### src/rtl/cpu_types_pkg.sv
// Shared types for the five-stage MIPS datapath: register-field width and
// the hazard unit's FSM state encoding.
package cpu_types_pkg;

  localparam int REG_W = 5;

  typedef logic [REG_W-1:0] regbits_t;

  typedef enum logic [1:0] {
    RUN   = 2'd0,
    DDONE = 2'd1,
    HALT  = 2'd2
  } hazard_state_t;

endpackage

### src/rtl/sat_counter32.sv
// 32-bit event counter that sticks at all-ones instead of wrapping.
// Cleared asynchronously by the active-low i_clr_n.
module sat_counter32 (
  input  logic        i_clk,
  input  logic        i_clr_n,
  input  logic        i_inc,
  output logic [31:0] o_count
);

  logic [31:0] r_count;
  logic        w_full;

  assign w_full  = (r_count == 32'hFFFF_FFFF);
  assign o_count = r_count;

  always_ff @(posedge i_clk or negedge i_clr_n) begin
    if (!i_clr_n) begin
      r_count <= 32'd0;
    end else if (i_inc && !w_full) begin
      r_count <= r_count + 32'd1;
    end
  end

endmodule

### src/rtl/hazard_unit.sv
// Pipeline latch enable/flush generation for the five-stage MIPS core.
// Optional stall/flush performance counters are built with HAZARD_PERF_EN.
module hazard_unit
  import cpu_types_pkg::*;
(
  input  logic     CLK,
  input  logic     nRST,
  input  logic     ihit,
  input  logic     dhit,
  input  logic     dmemREN_MEM,
  input  logic     dmemWEN_MEM,
  input  logic     branch_MEM,
  input  logic     bne_MEM,
  input  logic     zero_MEM,
  input  logic     jump_MEM,
  input  logic     memtoReg_EX,
  input  logic     RegWr_EX,
  input  regbits_t wsel_EX,
  input  regbits_t rs_ID,
  input  regbits_t rt_ID,
  input  logic     halt_WB,
  output logic     pc_en,
  output logic     redirect,
  output logic     ifid_en,
  output logic     idex_en,
  output logic     exmem_en,
  output logic     memwb_en,
  output logic     ifid_flush,
  output logic     idex_flush,
  output logic     exmem_flush,
  output logic     dmem_mask,
  output logic     halt
`ifdef HAZARD_PERF_EN
  ,
  output logic [31:0] stall_cnt,
  output logic [31:0] flush_cnt
`endif
);

  hazard_state_t r_state;
  hazard_state_t w_next;

  logic w_dreq;
  logic w_mem_ok;
  logic w_advance;
  logic w_taken;
  logic w_lu;

  // DDONE means the data access already completed; fetch is the only holdout,
  // so the MEM request is masked and treated as satisfied.
  assign dmem_mask = (r_state == DDONE);
  assign halt      = (r_state == HALT);

  assign w_dreq    = (dmemREN_MEM | dmemWEN_MEM) & ~dmem_mask;
  assign w_mem_ok  = ~w_dreq | dhit | (r_state == DDONE);
  assign w_advance = ihit & w_mem_ok & (r_state != HALT);
  assign w_taken   = jump_MEM | (branch_MEM & (zero_MEM ^ bne_MEM));
  assign w_lu      = memtoReg_EX & RegWr_EX & (wsel_EX != '0) &
                     ((wsel_EX == rs_ID) | (wsel_EX == rt_ID));

  always_ff @(posedge CLK or negedge nRST) begin
    if (!nRST) begin
      r_state <= RUN;
    end else begin
      r_state <= w_next;
    end
  end

  always_comb begin
    w_next = r_state;
    case (r_state)
      RUN: begin
        if (halt_WB) begin
          w_next = HALT;
        end else if ((dmemREN_MEM | dmemWEN_MEM) & dhit & ~ihit) begin
          w_next = DDONE;
        end
      end
      DDONE: begin
        if (halt_WB) begin
          w_next = HALT;
        end else if (ihit) begin
          w_next = RUN;
        end
      end
      HALT:    w_next = HALT;
      default: w_next = RUN;
    endcase
  end

  always_comb begin
    pc_en       = 1'b0;
    redirect    = 1'b0;
    ifid_en     = 1'b0;
    idex_en     = 1'b0;
    exmem_en    = 1'b0;
    memwb_en    = 1'b0;
    ifid_flush  = 1'b0;
    idex_flush  = 1'b0;
    exmem_flush = 1'b0;
    if (w_advance) begin
      if (w_taken) begin
        // The load-use victim sits in a squashed slot, so the redirect wins.
        pc_en       = 1'b1;
        redirect    = 1'b1;
        ifid_en     = 1'b1;
        idex_en     = 1'b1;
        exmem_en    = 1'b1;
        memwb_en    = 1'b1;
        ifid_flush  = 1'b1;
        idex_flush  = 1'b1;
        exmem_flush = 1'b1;
      end else if (w_lu) begin
        idex_en     = 1'b1;
        idex_flush  = 1'b1;
        exmem_en    = 1'b1;
        memwb_en    = 1'b1;
      end else begin
        pc_en       = 1'b1;
        ifid_en     = 1'b1;
        idex_en     = 1'b1;
        exmem_en    = 1'b1;
        memwb_en    = 1'b1;
      end
    end
  end

`ifdef HAZARD_PERF_EN
  logic w_stall_inc;
  logic w_flush_inc;

  assign w_stall_inc = (r_state != HALT) & (~w_advance | w_lu);
  assign w_flush_inc = w_advance & w_taken;

  sat_counter32 u_stall_cnt (
    .i_clk   (CLK),
    .i_clr_n (nRST),
    .i_inc   (w_stall_inc),
    .o_count (stall_cnt)
  );

  sat_counter32 u_flush_cnt (
    .i_clk   (CLK),
    .i_clr_n (nRST),
    .i_inc   (w_flush_inc),
    .o_count (flush_cnt)
  );
`endif

endmodule

### config.mk
export PLATFORM = ihp-sg13g2
export DESIGN_NAME = hazard_unit
export DESIGN_NICKNAME = d
export VERILOG_FILES = /design/src/rtl/cpu_types_pkg.sv /design/src/rtl/sat_counter32.sv /design/src/rtl/hazard_unit.sv
export SDC_FILE = /design/constraint.sdc
export NUM_CORES = 1
export LEC_CHECK = 0
export ABC_CLOCK_PERIOD_IN_PS = 800
export BUFFER_PORTS_ARGS = -buffer_cell sg13g2_buf_2
export CORE_AREA = 18 18 81 84
export CTS_BUF_LIST = sg13g2_buf_16
export CTS_CLUSTER_SIZE = 5
export DETAILED_ROUTE_END_ITERATION = 10
export DIE_AREA = 0 0 99 102
export GPL_TIMING_DRIVEN = 1
export PLACE_DENSITY = 0.38
export SYNTH_ARGS = -nofsm -noshare
export SYNTH_HDL_FRONTEND = slang
export SYNTH_SLANG_ARGS = --single-unit
### constraint.sdc
create_clock -name CLK -period 0.8 [get_ports CLK]
set_clock_uncertainty 0.1 [all_clocks]
set_input_delay 0 -clock CLK [delete_from_list [all_inputs] [get_ports CLK]]
set_output_delay 0 -clock CLK [all_outputs]
set_load 0.01 [all_outputs]
[Yosys cells after proc, flatten, opt, wreduce, memory -nomap -nowiden]
Cells that the tools add are included.
Operators by class
  equal/unequal tests: 7
  multiplexer cells: 14
  bitwise logic cells: 18
  reductions and logical operators: 3
Operator list (count)
  5-bit equality test: 2
  1-bit AND: 9
  1-bit 2-to-1 mux: 9
  2-bit 2-to-1 mux: 4
  3-bit inequality test, second input constant: 2
  2-bit case mux with 3 select lines: 1
  1-bit OR: 5
  5-bit nonzero test: 1
  1-bit NOT: 3
  2-bit by 1-bit equality test with 1-bit output, second input constant: 1
  2-bit equality test, second input constant: 1
  2-bit zero test: 1
  2-bit inequality test, second input constant: 1
  2-bit AND reduction: 1
  1-bit bitwise XOR: 1
Storage, ports and cells
  register bits after elaboration: 2
  input port bits: 28
  output and inout bits: 11
  logic and storage cells: 43

[Depth between registers and ports, before layout]
Gate-level depths: netlist (run 1).
  word-level depth: 9
  depth in mapped cells: 6
  depth with buffers taken out: 5

[Worst setup path before layout (run 1)]
No wires, ideal clock.
  kind: register -> output
  start: register r_state[0]
  end: output ifid_flush
  arrival time: 0.649 ns
  required time: 0.700 ns
  slack: 0.051 ns
  stages on the path, launching flop included: 6
  buffers on the path: 1
  cells stage by stage: dfrbpq_1 -> inv_1 -> a21oi_1 -> o21ai_1 -> nor2_1 -> buf_1
On the way
  word-level cells in the longest chain between the ends: 9
  elaborated cells on any way between the ends: 10
  classes of those cells: eq/ne: 2; mux: 1; bitwise: 7
Ends and longest elaborated chain
  start, declared: RTL line hazard_unit.sv:40  | hazard_state_t r_state;
  start signal, assigned: RTL line hazard_unit.sv:65  | r_state <= w_next;
  2-bit by 1-bit equality test with 1-bit output: RTL line hazard_unit.sv:51, hazard_unit.sv:55
  1-bit NOT: RTL line hazard_unit.sv:54  | assign w_dreq = (dmemREN_MEM | dmemWEN_MEM) & ~dmem_mask;
  1-bit AND: RTL line hazard_unit.sv:54
  1-bit NOT: RTL line hazard_unit.sv:55  | assign w_mem_ok = ~w_dreq | dhit | (r_state == DDONE);
  1-bit OR (2 in a row): RTL line hazard_unit.sv:55
  1-bit AND: RTL line hazard_unit.sv:56  | assign w_advance = ihit & w_mem_ok & (r_state != HALT);
  1-bit AND (*): RTL line hazard_unit.sv:56
  1-bit 2-to-1 mux (*)
  end, declared: RTL line hazard_unit.sv:28  | output logic ifid_flush,
Mark *: on every way between the ends. The rest lies on a longest branch, timed or not.

[Worst setup path in the final report (run 1)]
  start: register r_state[0]
  end: output redirect
On the way
  word-level cells in the longest chain between the ends: 9
  elaborated cells on any way between the ends: 10
  classes of those cells: eq/ne: 2; mux: 1; bitwise: 7
Ends and longest elaborated chain
  2-bit by 1-bit equality test with 1-bit output: RTL line hazard_unit.sv:51, hazard_unit.sv:55
  1-bit NOT: RTL line hazard_unit.sv:54
  1-bit AND: RTL line hazard_unit.sv:54
  1-bit NOT: RTL line hazard_unit.sv:55
  1-bit OR (2 in a row): RTL line hazard_unit.sv:55
  1-bit AND: RTL line hazard_unit.sv:56
  1-bit AND (*): RTL line hazard_unit.sv:56
  1-bit 2-to-1 mux (*): RTL line hazard_unit.sv:101  | if (w_advance) begin
  end, declared: RTL line hazard_unit.sv:23  | output logic redirect,
Marks and branches as above.

==> reports/qor.yml, run 1 <==
drv_fanout: 0
power_frac_comb_pct: 25.6
r2r_cells: 3
fp-row-count: 17
cts.sinks: 2
synthDistinctLibCells: 13
cts.htree.levels: 1
ys_warn_count: 1
end_kind: "output port"
cts.path.max_buffers: 2
ir_drop_uv: 939
cts_made_buffers: 3
multi_input_area_sq_um: 414
antennaDiodeCount: 0
reg2reg_to: "r_state[1]$_DFFE_PN0P_"
drc: 0
yosys_register_bits: 2
core_area_sq_um: 4010
ant_nets: 0
netlist_area_sq_um: 544
worst_slew_pin_slew_ns: 0.171
syn-num-nets: 74
grt-ovfl-total: 0
leakage_uw: 0.190
min-delay-start: "dhit"
cts_tree: "done"
drt_iter0_drc: 14
whs_path_depth: 4
setup_viol_count_final: 5
fillCellCount: 288
start_util_pct: 13.6
seqCellArea_sq_um: 102
violations: "setup timing"
hold_ws_ns: 0.0485
grt_pass1_vias: 451
dp_cells: 80
top_regs: "r_state x2"
crit_fanout: 4
port_buffers: 38
place.gp.congestion: 0.563
fin_crit_ns: 0.813
endpoint: "redirect"
taps: 0
die_h_microns: 102
setup_tns_ns: -0.0596
synthToLayoutAreaGrowth_pct: 100
setup_slack_ns: -0.0131
power_frac_seq_pct: 16.8
grt_pass1_wl_microns: 3000
max_slew_margin_pct: 93.2
timing.fmax_mhz: 1230
first_pass_iters: 3
cap_violations: 0
rsz0062_at_grt: "yes"
drive_gt1_share_pct: 56.2
syn_inst: 46
dp_slack_ns: -0.0307
largest_register_ffs: 2
antenna_found_initial: 0
p_switching_uw: 231
power.density_nw_per_um2: 1010
required_ns: 0.70
cp-start-kind: "flop"
nets: 119
hold_viol: 0
critPathArrivalTime_ns: 0.71
viasPerCell: 4.45
hpwlAfterDp_microns: 1710
insertion_delay_ns: 0.11
startpoint: "r_state[0]$_DFFE_PN0P_"
die_area_sq_um: 10100
grt_max_degree: 5
cts.clk_slew.worst_paths_ns: 0.02
io_pins: 39
vias: 396
final_common_cell: "buf_2"
pwr-share-clk_pct: 57.6
largest_register: "r_state"
hold_class: "primary input to flop"
slew_violations: 0
avgSynthCellArea_sq_um: 11.8
switching_share_pct: 21.0
wl_per_cell_microns: 22.4
grt.total_usage_pct: 2.83
status: "finished, violations left"
cts-root-buf: "buf_16"
post-route-period-util_pct: 102
mostFrequentLayoutCells: "39 x buf_2, 11 x xor2_1, 8 x nor2_1"
rrSetupSlack_ns: 0.08
worstSetupPathType: "flop to output port"
p_int_uw: 868
seq_area_frac_synth_pct: 18.0
die-width_microns: 99
rr_startpoint: "r_state[1]$_DFFE_PN0P_"
layoutNonFillerInstCount: 89
wl_microns: 1990
[per-layer routing]
metal / track usage [%] / wire [microns]
Metal5: 0 / 0
Metal4: 0 / 2
Metal3: 4.50 / 901
Metal2: 7.05 / 1090
[area by class of cell]
| cell class | instances | share of cell area [%] |
|---|---|---|
| repair buffers | 45 | 39.0 |
| clock buffers | 3 | 12.5 |
| inverters | 2 | 1.17 |
| multi-input cells | 37 | 38.0 |
| flip-flops and latches | 2 | 9.33 |
[synthesized netlist by cell type (all sizes together)]
cell type	n	area, sq um
a21oi	3	27.2
a22oi	1	10.8
buf	5	36.3
dfrbpq	2	98.0
inv	2	10.9
nand2b	3	27.2
nand3	1	9.07
nor2	9	65.3
nor2b	3	27.2
nor3	2	32.7
nor4	2	21.8
o21ai	2	18.1
xor2	11	160
[through the flow]
step	power, uW	utilization (%)	area (sq um)
after detailed placement	440	21.4	860
after CTS	1110	27.1	1090
after global placement	441	21.4	860
after global routing	1150	27.1	1090
final	1100	27.1	1090
after floorplan	310	-	544
[cells by family (layout without fill, tap and decap cells)]
| group | count (synthesis) | in the layout | share of synthesized area, % |
|---|---|---|---|
| buffers and inverters | 7 | 50 | 8.67 |
| and+or+nand+nor | 20 | 20 | 33.7 |
| AOI/OAI and AO/OA | 6 | 6 | 10.3 |
| DFF | 2 | 2 | 18.0 |
| xor gates and xnor gates | 11 | 11 | 29.3 |
[worst min path at each step]
stage | to | slack [ns]
after global placement | r_state[0]$_DFFE_PN0P_ | 0.04
after floorplan | r_state[0]$_DFFE_PN0P_ | -0.04
after detailed placement | r_state[0]$_DFFE_PN0P_ | 0.03
final | r_state[0]$_DFFE_PN0P_ | 0.05
after global routing | r_state[0]$_DFFE_PN0P_ | 0.08
after CTS | r_state[0]$_DFFE_PN0P_ | 0.05
[power by group through the flow]
stage	logic (uW)	registers, uW	clock network [uW]
floorplan	129	180	0
finish	281	185	634
global route	314	187	654
global placement	263	179	0
detailed placement	263	177	0
CTS	285	185	636
[timing repair]
item,4_1_cts,5_1_grt
hold buffers,3,0
setup endpoints to repair,9,9
pin swaps,2,0
hold endpoints to repair,4,0
setup buffers,3,0
resized for setup,6,0
[worst max-delay path: stages (launching register included)]
cell      delay [ns]
dfrbpq_2        0.19
inv_2           0.03
a21oi_2         0.05
o21ai_1         0.06
buf_2           0.10
nor2_2          0.07
buf_2           0.10
Power figures use the tool's default switching activity.
==> run 2: changes to the inputs <==
--- a/config.mk
+++ b/config.mk
@@ -10,3 +10,2 @@
 export CORE_AREA = 18 18 81 84
-export CTS_BUF_LIST = sg13g2_buf_16
 export CTS_CLUSTER_SIZE = 5
@@ -16,2 +15,3 @@
 export PLACE_DENSITY = 0.38
+export SETUP_SLACK_MARGIN = 0.2
 export SYNTH_ARGS = -nofsm -noshare
==> constraint.sdc (replaced) <==
create_clock -name CLK -period 0.8 [get_ports CLK]
set_clock_uncertainty 0.1 [all_clocks]
set_input_delay 0.08 -clock CLK [delete_from_list [all_inputs] [get_ports CLK]]
set_output_delay 0.08 -clock CLK [all_outputs]
set_load 0.01 [all_outputs]
==> run 2 against run 1 <==
Net effect: critical path depth unchanged; the run ends with hold timing, setup timing unresolved; non-clock buffer count grew 2; clock power is 80% lower; fmax decreased by 13%; highest routed layer is now Metal3; largest power group is now combinational cells; sequential power is essentially flat; wire length fell by 5.1%; first-iteration DRC count is 36% higher; register-to-register slack better by 0.02 ns.
==> reports/qor.yml, run 2 (same netlist as run 1, synthesis figures left out) <==
cts_made_buffers: 3  # unchanged
wl_microns: 1890  # was 1990 microns
slew_violations: 0  # unchanged
die_h_microns: 102  # unchanged
die_area_sq_um: 10100  # unchanged
setup_viol_count_final: 10  # was 5
cts_tree: "done"  # unchanged
synthToLayoutAreaGrowth_pct: 89.0  # was 100%
power_frac_seq_pct: 29.6  # was 16.8%
rsz0062_at_grt: "yes"  # unchanged
ir_drop_uv: 1180  # was 939 uV
fillCellCount: 293  # was 288
utilization_pct: 25.7  # was 27.1%
antennaDiodeCount: 0  # unchanged
drc: 0  # unchanged
vias: 367  # was 396
slowest_stage: "dfrbpq_2"  # unchanged
dp_cells: 86  # was 80
grt_pass1_wl_microns: 3020  # was 3000 microns
globalRoutemetal3Util_pct: 5.13  # was 4.50%
seqCellArea_sq_um: 102  # unchanged
setup_slack_ns: -0.139  # was -0.0131 ns
dp_slack_ns: -0.154  # was -0.0307 ns
worstSetupPathType: "flop to output port"  # unchanged
cts.sinks: 2  # unchanged
max_slew_margin_pct: 93.4  # was 93.2%
worst-path-buf-inv: 3  # unchanged
post-route-period-util_pct: 117  # was 102%
fin_crit_ns: 0.939  # was 0.813 ns
critPathArrivalTime_ns: 0.76  # was 0.71 ns
multi_input_area_sq_um: 446  # was 414 sq um
violations: "hold timing, setup timing"  # was setup timing
final_common_cell: "buf_2"  # unchanged
io_pins: 39  # unchanged
drv_fanout: 0  # unchanged
fp-row-count: 17  # unchanged
cts.htree.levels: 1  # unchanged
largest_register_ffs: 2  # unchanged
hold_class: "primary input to flop"  # unchanged
setup_tns_ns: -1.13  # was -0.0596 ns
nets: 121  # was 119
path_cells: "inv_2 > a21oi_2 > o21ai_1 > buf_2 > a21oi_2 > buf_2"  # was inv_2 > a21oi_2 > o21ai_1 > buf_2 > nor2_2 > buf_2
pwr-share-clk_pct: 20.3  # was 57.6%
power.density_nw_per_um2: 603  # was 1010 nW/um^2
cts-root-buf: "buf_2"  # was buf_16
power_frac_comb_pct: 50.0  # was 25.6%
worst_slew_pin_slew_ns: 0.167  # was 0.171 ns
cp_slowest_stage_delay_ns: 0.18  # was 0.19 ns
required_ns: 0.62  # was 0.70 ns
p_int_uw: 430  # was 868 uW
busiest_layer: "Metal2"  # unchanged
end_kind: "output port"  # unchanged
grt-ovfl-total: 0  # unchanged
layoutNonFillerInstCount: 92  # was 89
grt_max_degree: 5  # unchanged
timing.fmax_mhz: 1070  # was 1230 MHz
port_buffers: 38  # unchanged
grt.total_usage_pct: 2.78  # was 2.83%
antenna_found_initial: 0  # unchanged
grtUsagemetal4_pct: 0  # unchanged
grt_pass1_vias: 485  # was 451
top_regs: "r_state x2"  # unchanged
leakage_uw: 0.192  # was 0.190 uW
crit_family: "buffers and inverters"  # unchanged
taps: 0  # unchanged
cts.clk_slew.worst_paths_ns: 0.03  # was 0.02 ns
p_switching_uw: 190  # was 231 uW
cap_violations: 0  # unchanged
grtUsagemetal2_pct: 6.06  # was 7.05%
switching_share_pct: 30.6  # was 21.0%
mostFrequentLayoutCells: "44 x buf_2, 11 x xor2_1, 6 x buf_1"  # was 39 x buf_2, 11 x xor2_1, 8 x nor2_1
start_util_pct: 13.6  # unchanged
core_area_sq_um: 4010  # unchanged
status: "finished, violations left"  # unchanged
p_total_uw: 620  # was 1100 uW
place.gp.congestion: 0.524  # was 0.563
wl_per_cell_microns: 20.5  # was 22.4 microns
die-width_microns: 99  # unchanged
cts.path.max_buffers: 2  # unchanged
drt_iter0_drc: 19  # was 14
largest_register: "r_state"  # unchanged
hold_ws_ns: -0.0228  # was 0.0485 ns
ant_nets: 0  # unchanged
hpwlAfterDp_microns: 1680  # was 1710 microns
crit_fanout: 2  # was 4
insertion_delay_ns: 0.13  # was 0.11 ns
drive_gt1_share_pct: 66.3  # was 56.2%
first_pass_iters: 3  # unchanged
hold_viol: 1  # was 0
cp-start-kind: "flop"  # unchanged
viasPerCell: 3.99  # was 4.45
## run 2: cell types whose count changed in the layout (fill, tap and decap cells not counted), moves of 2 or more
cell	previous run	this run
nor2_1	8	4
buf_2	39	44
buf_16	3	0
nor2_2	1	5
dlygate4sd3_1	3	0
nor2b_2	0	2
nor2b_1	3	1
buf_1	3	6
## run 2: layout make-up
cell class	count	area share, %
clock buffer	4	3.35
inverter	2	1.41
multi-input combinational	37	43.4
sequential	2	9.88
timing repair buffer	47	42.0
## run 2: path summary, 6_finish.rpt
path                                         from                endpoint  slack [ns]  cells after the start
setup / recovery           r_state[0]$_DFFE_PN0P_                   pc_en       -0.14                      6
hold / removal                               ihit  r_state[0]$_DFFE_PN0P_       -0.02                      2
setup reg to reg           r_state[0]$_DFFE_PN0P_  r_state[0]$_DFFE_PN0P_        0.10                      4
hold reg to reg            r_state[1]$_DFFE_PN0P_  r_state[0]$_DFFE_PN0P_        0.27                      2
max in group asynchronous                    nRST  r_state[1]$_DFFE_PN0P_        0.56                      1
min in group asynchronous                    nRST  r_state[0]$_DFFE_PN0P_        0.02                      1
## run 2: power by group through the flow
stage	combinational, uW	clock [uW]	sequential [uW]
after detailed placement	279	0	183
after global routing	348	145	187
after CTS	294	130	185
final	310	126	184
after floorplan	134	0	187
after global placement	279	0	185
## run 2: metal layers
| metal | share of wire [%] | vias up | wire length (microns) |
|---|---|---|---|
| Metal5 | 0 | - | 0 |
| Metal1 | - | 238 | - |
| Metal4 | 0 | 0 | 0 |
| Metal3 | 50 | 0 | 950 |
| Metal2 | 50 | 129 | 939 |
## run 2: timing repair
item	in CTS	in global routing
pin swaps	5	5
setup buffers	0	2
resized for setup	6	7
endpoints found under the setup margin	13	13
hold endpoints to repair	1	1
## run 2: worst reg2reg max path: cells and delay by family (launching register included)
kind / cells / stage delay, ns
buffers and inverters: 2 / 0.14
AND/OR/NAND/NOR: 2 / 0.13
flip-flops: 1 / 0.19
## run 2: stage by stage
| stage | hold WS (ns) | cell area, sq um |
|---|---|---|
| final | -0.0228 | 1030 |
| after global routing | -0.0318 | 1030 |
| after CTS | -0.0264 | 987 |
| after detailed placement | 0.122 | 924 |
| after global placement | 0.117 | 924 |
| after floorplan | 0.0401 | 566 |
==> run 3: changes to the inputs <==
Settings changed: SETUP_SLACK_MARGIN 0.2 to 0.02.
==> run 3 against run 2 <==
Net effect: hold slack gained 0.039 ns; the run ends with setup timing unresolved; combinational power about the same; non-clock buffer count fell by 2; first-iteration DRC count shrank 53%; fmax increased by 0.77%; clock-buffer cell count unchanged; sequential share of layout area shrank 0.14 points; sequential power about the same.
==> reports/qor.yml, run 3 (same netlist as run 1, synthesis figures left out) <==
cts.clk_slew.worst_paths_ns: 0.03  # about the same
cts-root-buf: "buf_2"  # unchanged
ir_drop_uv: 1120  # was 1180 uV
switching_share_pct: 30.0  # was 30.6%
hold_viol: 0  # was 1
vias: 396  # was 367
core_area_sq_um: 4010  # unchanged
cp-start-kind: "primary input"  # was flop
cap_violations: 0  # unchanged
wl_microns: 2040  # was 1890 microns
top_regs: "r_state x2"  # unchanged
leakage_uw: 0.188  # was 0.192 uW
timing.fmax_mhz: 1070  # about the same
die_h_microns: 102  # unchanged
drc: 0  # unchanged
layoutNonFillerInstCount: 90  # was 92
grt_pass1_vias: 458  # was 485
end_kind: "output port"  # unchanged
mostFrequentLayoutCells: "40 x buf_2, 11 x xor2_1, 6 x nor2_1"  # was 44 x buf_2, 11 x xor2_1, 6 x buf_1
p_switching_uw: 185  # was 190 uW
power_frac_comb_pct: 49.7  # was 50.0%
cts_made_buffers: 3  # unchanged
grt_max_degree: 5  # unchanged
required_ns: 0.62  # about the same
postLayoutCellArea_sq_um: 1040  # was 1030 sq um
cts.htree.levels: 1  # unchanged
slowest_stage: "xor2_1"  # was dfrbpq_2
place.gp.congestion: 0.538  # was 0.524
io_pins: 39  # unchanged
power_frac_seq_pct: 29.7  # was 29.6%
antennaDiodeCount: 0  # unchanged
taps: 0  # unchanged
drv_fanout: 0  # unchanged
setup_slack_ns: -0.132  # was -0.139 ns
antenna_found_initial: 0  # unchanged
worst_slew_pin_slew_ns: 0.175  # was 0.167 ns
nets: 119  # was 121
insertion_delay_ns: 0.13  # about the same
setup_viol_count_final: 9  # was 10
largest_register: "r_state"  # unchanged
first_pass_iters: 4  # was 3
status: "finished, violations left"  # unchanged
grt-ovfl-total: 0  # unchanged
worstSetupPathType: "primary input to output port"  # was flop to output port
drt_iter0_drc: 9  # was 19
power.density_nw_per_um2: 592  # was 603 nW/um^2
port_buffers: 38  # unchanged
cts.sinks: 2  # unchanged
fin_crit_ns: 0.932  # was 0.939 ns
slew_violations: 0  # unchanged
path_cells: "buf_2 > xor2_1 > nor3_2 > a22oi_1 > o21ai_1 > nor2b_1 > buf_2"  # was inv_2 > a21oi_2 > o21ai_1 > buf_2 > a21oi_2 > buf_2
hold_class: "primary input to asynchronous set/reset pin"  # was primary input to flop
drive_gt1_share_pct: 61.1  # was 66.3%
wl_per_cell_microns: 22.7  # was 20.5 microns
setup_tns_ns: -1.03  # was -1.13 ns
path_common_cell: "buf_2"
hpwlAfterDp_microns: 1770  # was 1680 microns
max_slew_margin_pct: 93.0  # was 93.4%
synthToLayoutAreaGrowth_pct: 91.7  # was 89.0%
violations: "setup timing"  # was hold timing, setup timing
cts_tree: "done"  # unchanged
viasPerCell: 4.40  # was 3.99
rsz0062_at_grt: "yes"  # unchanged
post-route-period-util_pct: 116  # was 117%
critPathArrivalTime_ns: 0.75  # was 0.76 ns
dp_cells: 84  # was 86
start_util_pct: 13.6  # unchanged
final_common_cell: "buf_2"  # unchanged
crit_fanout: 2  # unchanged
place_area_sq_um: 905  # was 924 sq um
die_area_sq_um: 10100  # unchanged
grt.total_usage_pct: 2.85  # was 2.78%
ant_nets: 0  # unchanged
cts.path.max_buffers: 2  # unchanged
grt_pass1_wl_microns: 3020  # about the same
largest_register_ffs: 2  # unchanged
fp-row-count: 17  # unchanged
pwr-share-clk_pct: 20.5  # was 20.3%
cp_slowest_stage_delay_ns: 0.11  # was 0.18 ns
die-width_microns: 99  # unchanged
p_int_uw: 432  # was 430 uW
## run 3: cell types whose count changed in the layout (fill, tap and decap cells not counted), moves of 2 or more
cell    previous run  this run
nor2_2             5         3
nor2_1             4         6
buf_8              1         3
buf_1              6         4
buf_2             44        40
## run 3: critical path: cells and delay by family
family	cells	cell delay [ns]
AND/OR/NAND/NOR	2	0.21
AO/OA/AOI/OAI	2	0.19
buffers and inverters	2	0.16
XOR/XNOR	1	0.11
## run 3: through the flow
stage	power (uW)	utilization [%]	setup WS (ns)	hold slack, ns
after floorplan	320	-	-0.0218	0.0401
after global placement	461	22.6	-0.142	0.122
after detailed placement	460	22.6	-0.153	0.121
after CTS	620	25.5	-0.147	-0.0191
after global routing	663	26.0	-0.212	0.00961
final	618	26.0	-0.132	0.0165
## run 3: timing repair
| item | CTS | global route |
|---|---|---|
| hold buffers | 1 | 1 |
| pin swaps | 10 | 2 |
| gates resized for setup | 8 | 3 |
| setup buffers | 1 | 0 |
| endpoints found under the setup margin | 10 | 12 |
| hold endpoints to repair | 1 | 1 |
## run 3: final timing paths
kind	startpoint	end	slack, ns	depth (start not counted)
max in group asynchronous	nRST	r_state[1]$_DFFE_PN0P_	0.56	1
min in group CLK	dhit	r_state[0]$_DFFE_PN0P_	0.14	4
hold / removal	nRST	r_state[0]$_DFFE_PN0P_	0.02	1
setup / recovery	rs_ID[3]	idex_flush	-0.13	7
hold reg to reg	r_state[1]$_DFFE_PN0P_	r_state[0]$_DFFE_PN0P_	0.26	2
setup reg to reg	r_state[1]$_DFFE_PN0P_	r_state[1]$_DFFE_PN0P_	0.12	3
## run 3: power groups by stage
stage / Combinational, uW / Sequential [uW] / Clock, uW
after global routing: 335 / 187 / 141
after floorplan: 133 / 187 / 0
after CTS: 306 / 184 / 130
after global placement: 276 / 186 / 0
final: 307 / 184 / 127
after detailed placement: 275 / 185 / 0
## run 3: final cells by class
class / count / area, sq um
sequential: 2 / 102
multi-input combinational: 37 / 435
inverter: 2 / 12.7
fill: 304 / 2970
clock buffer: 4 / 34.5
timing repair buffer: 45 / 459
## run 3: routing by layer
| metal | vias up | wire length [microns] | track usage, % | share of wire [%] |
|---|---|---|---|---|
| Metal4 | 0 | 0 | 0 | 0 |
| Metal5 | - | 0 | 0 | 0 |
| Metal1 | 235 | - | - | - |
| Metal3 | 0 | 934 | 4.87 | 46 |
| Metal2 | 161 | 1110 | 6.68 | 54 |
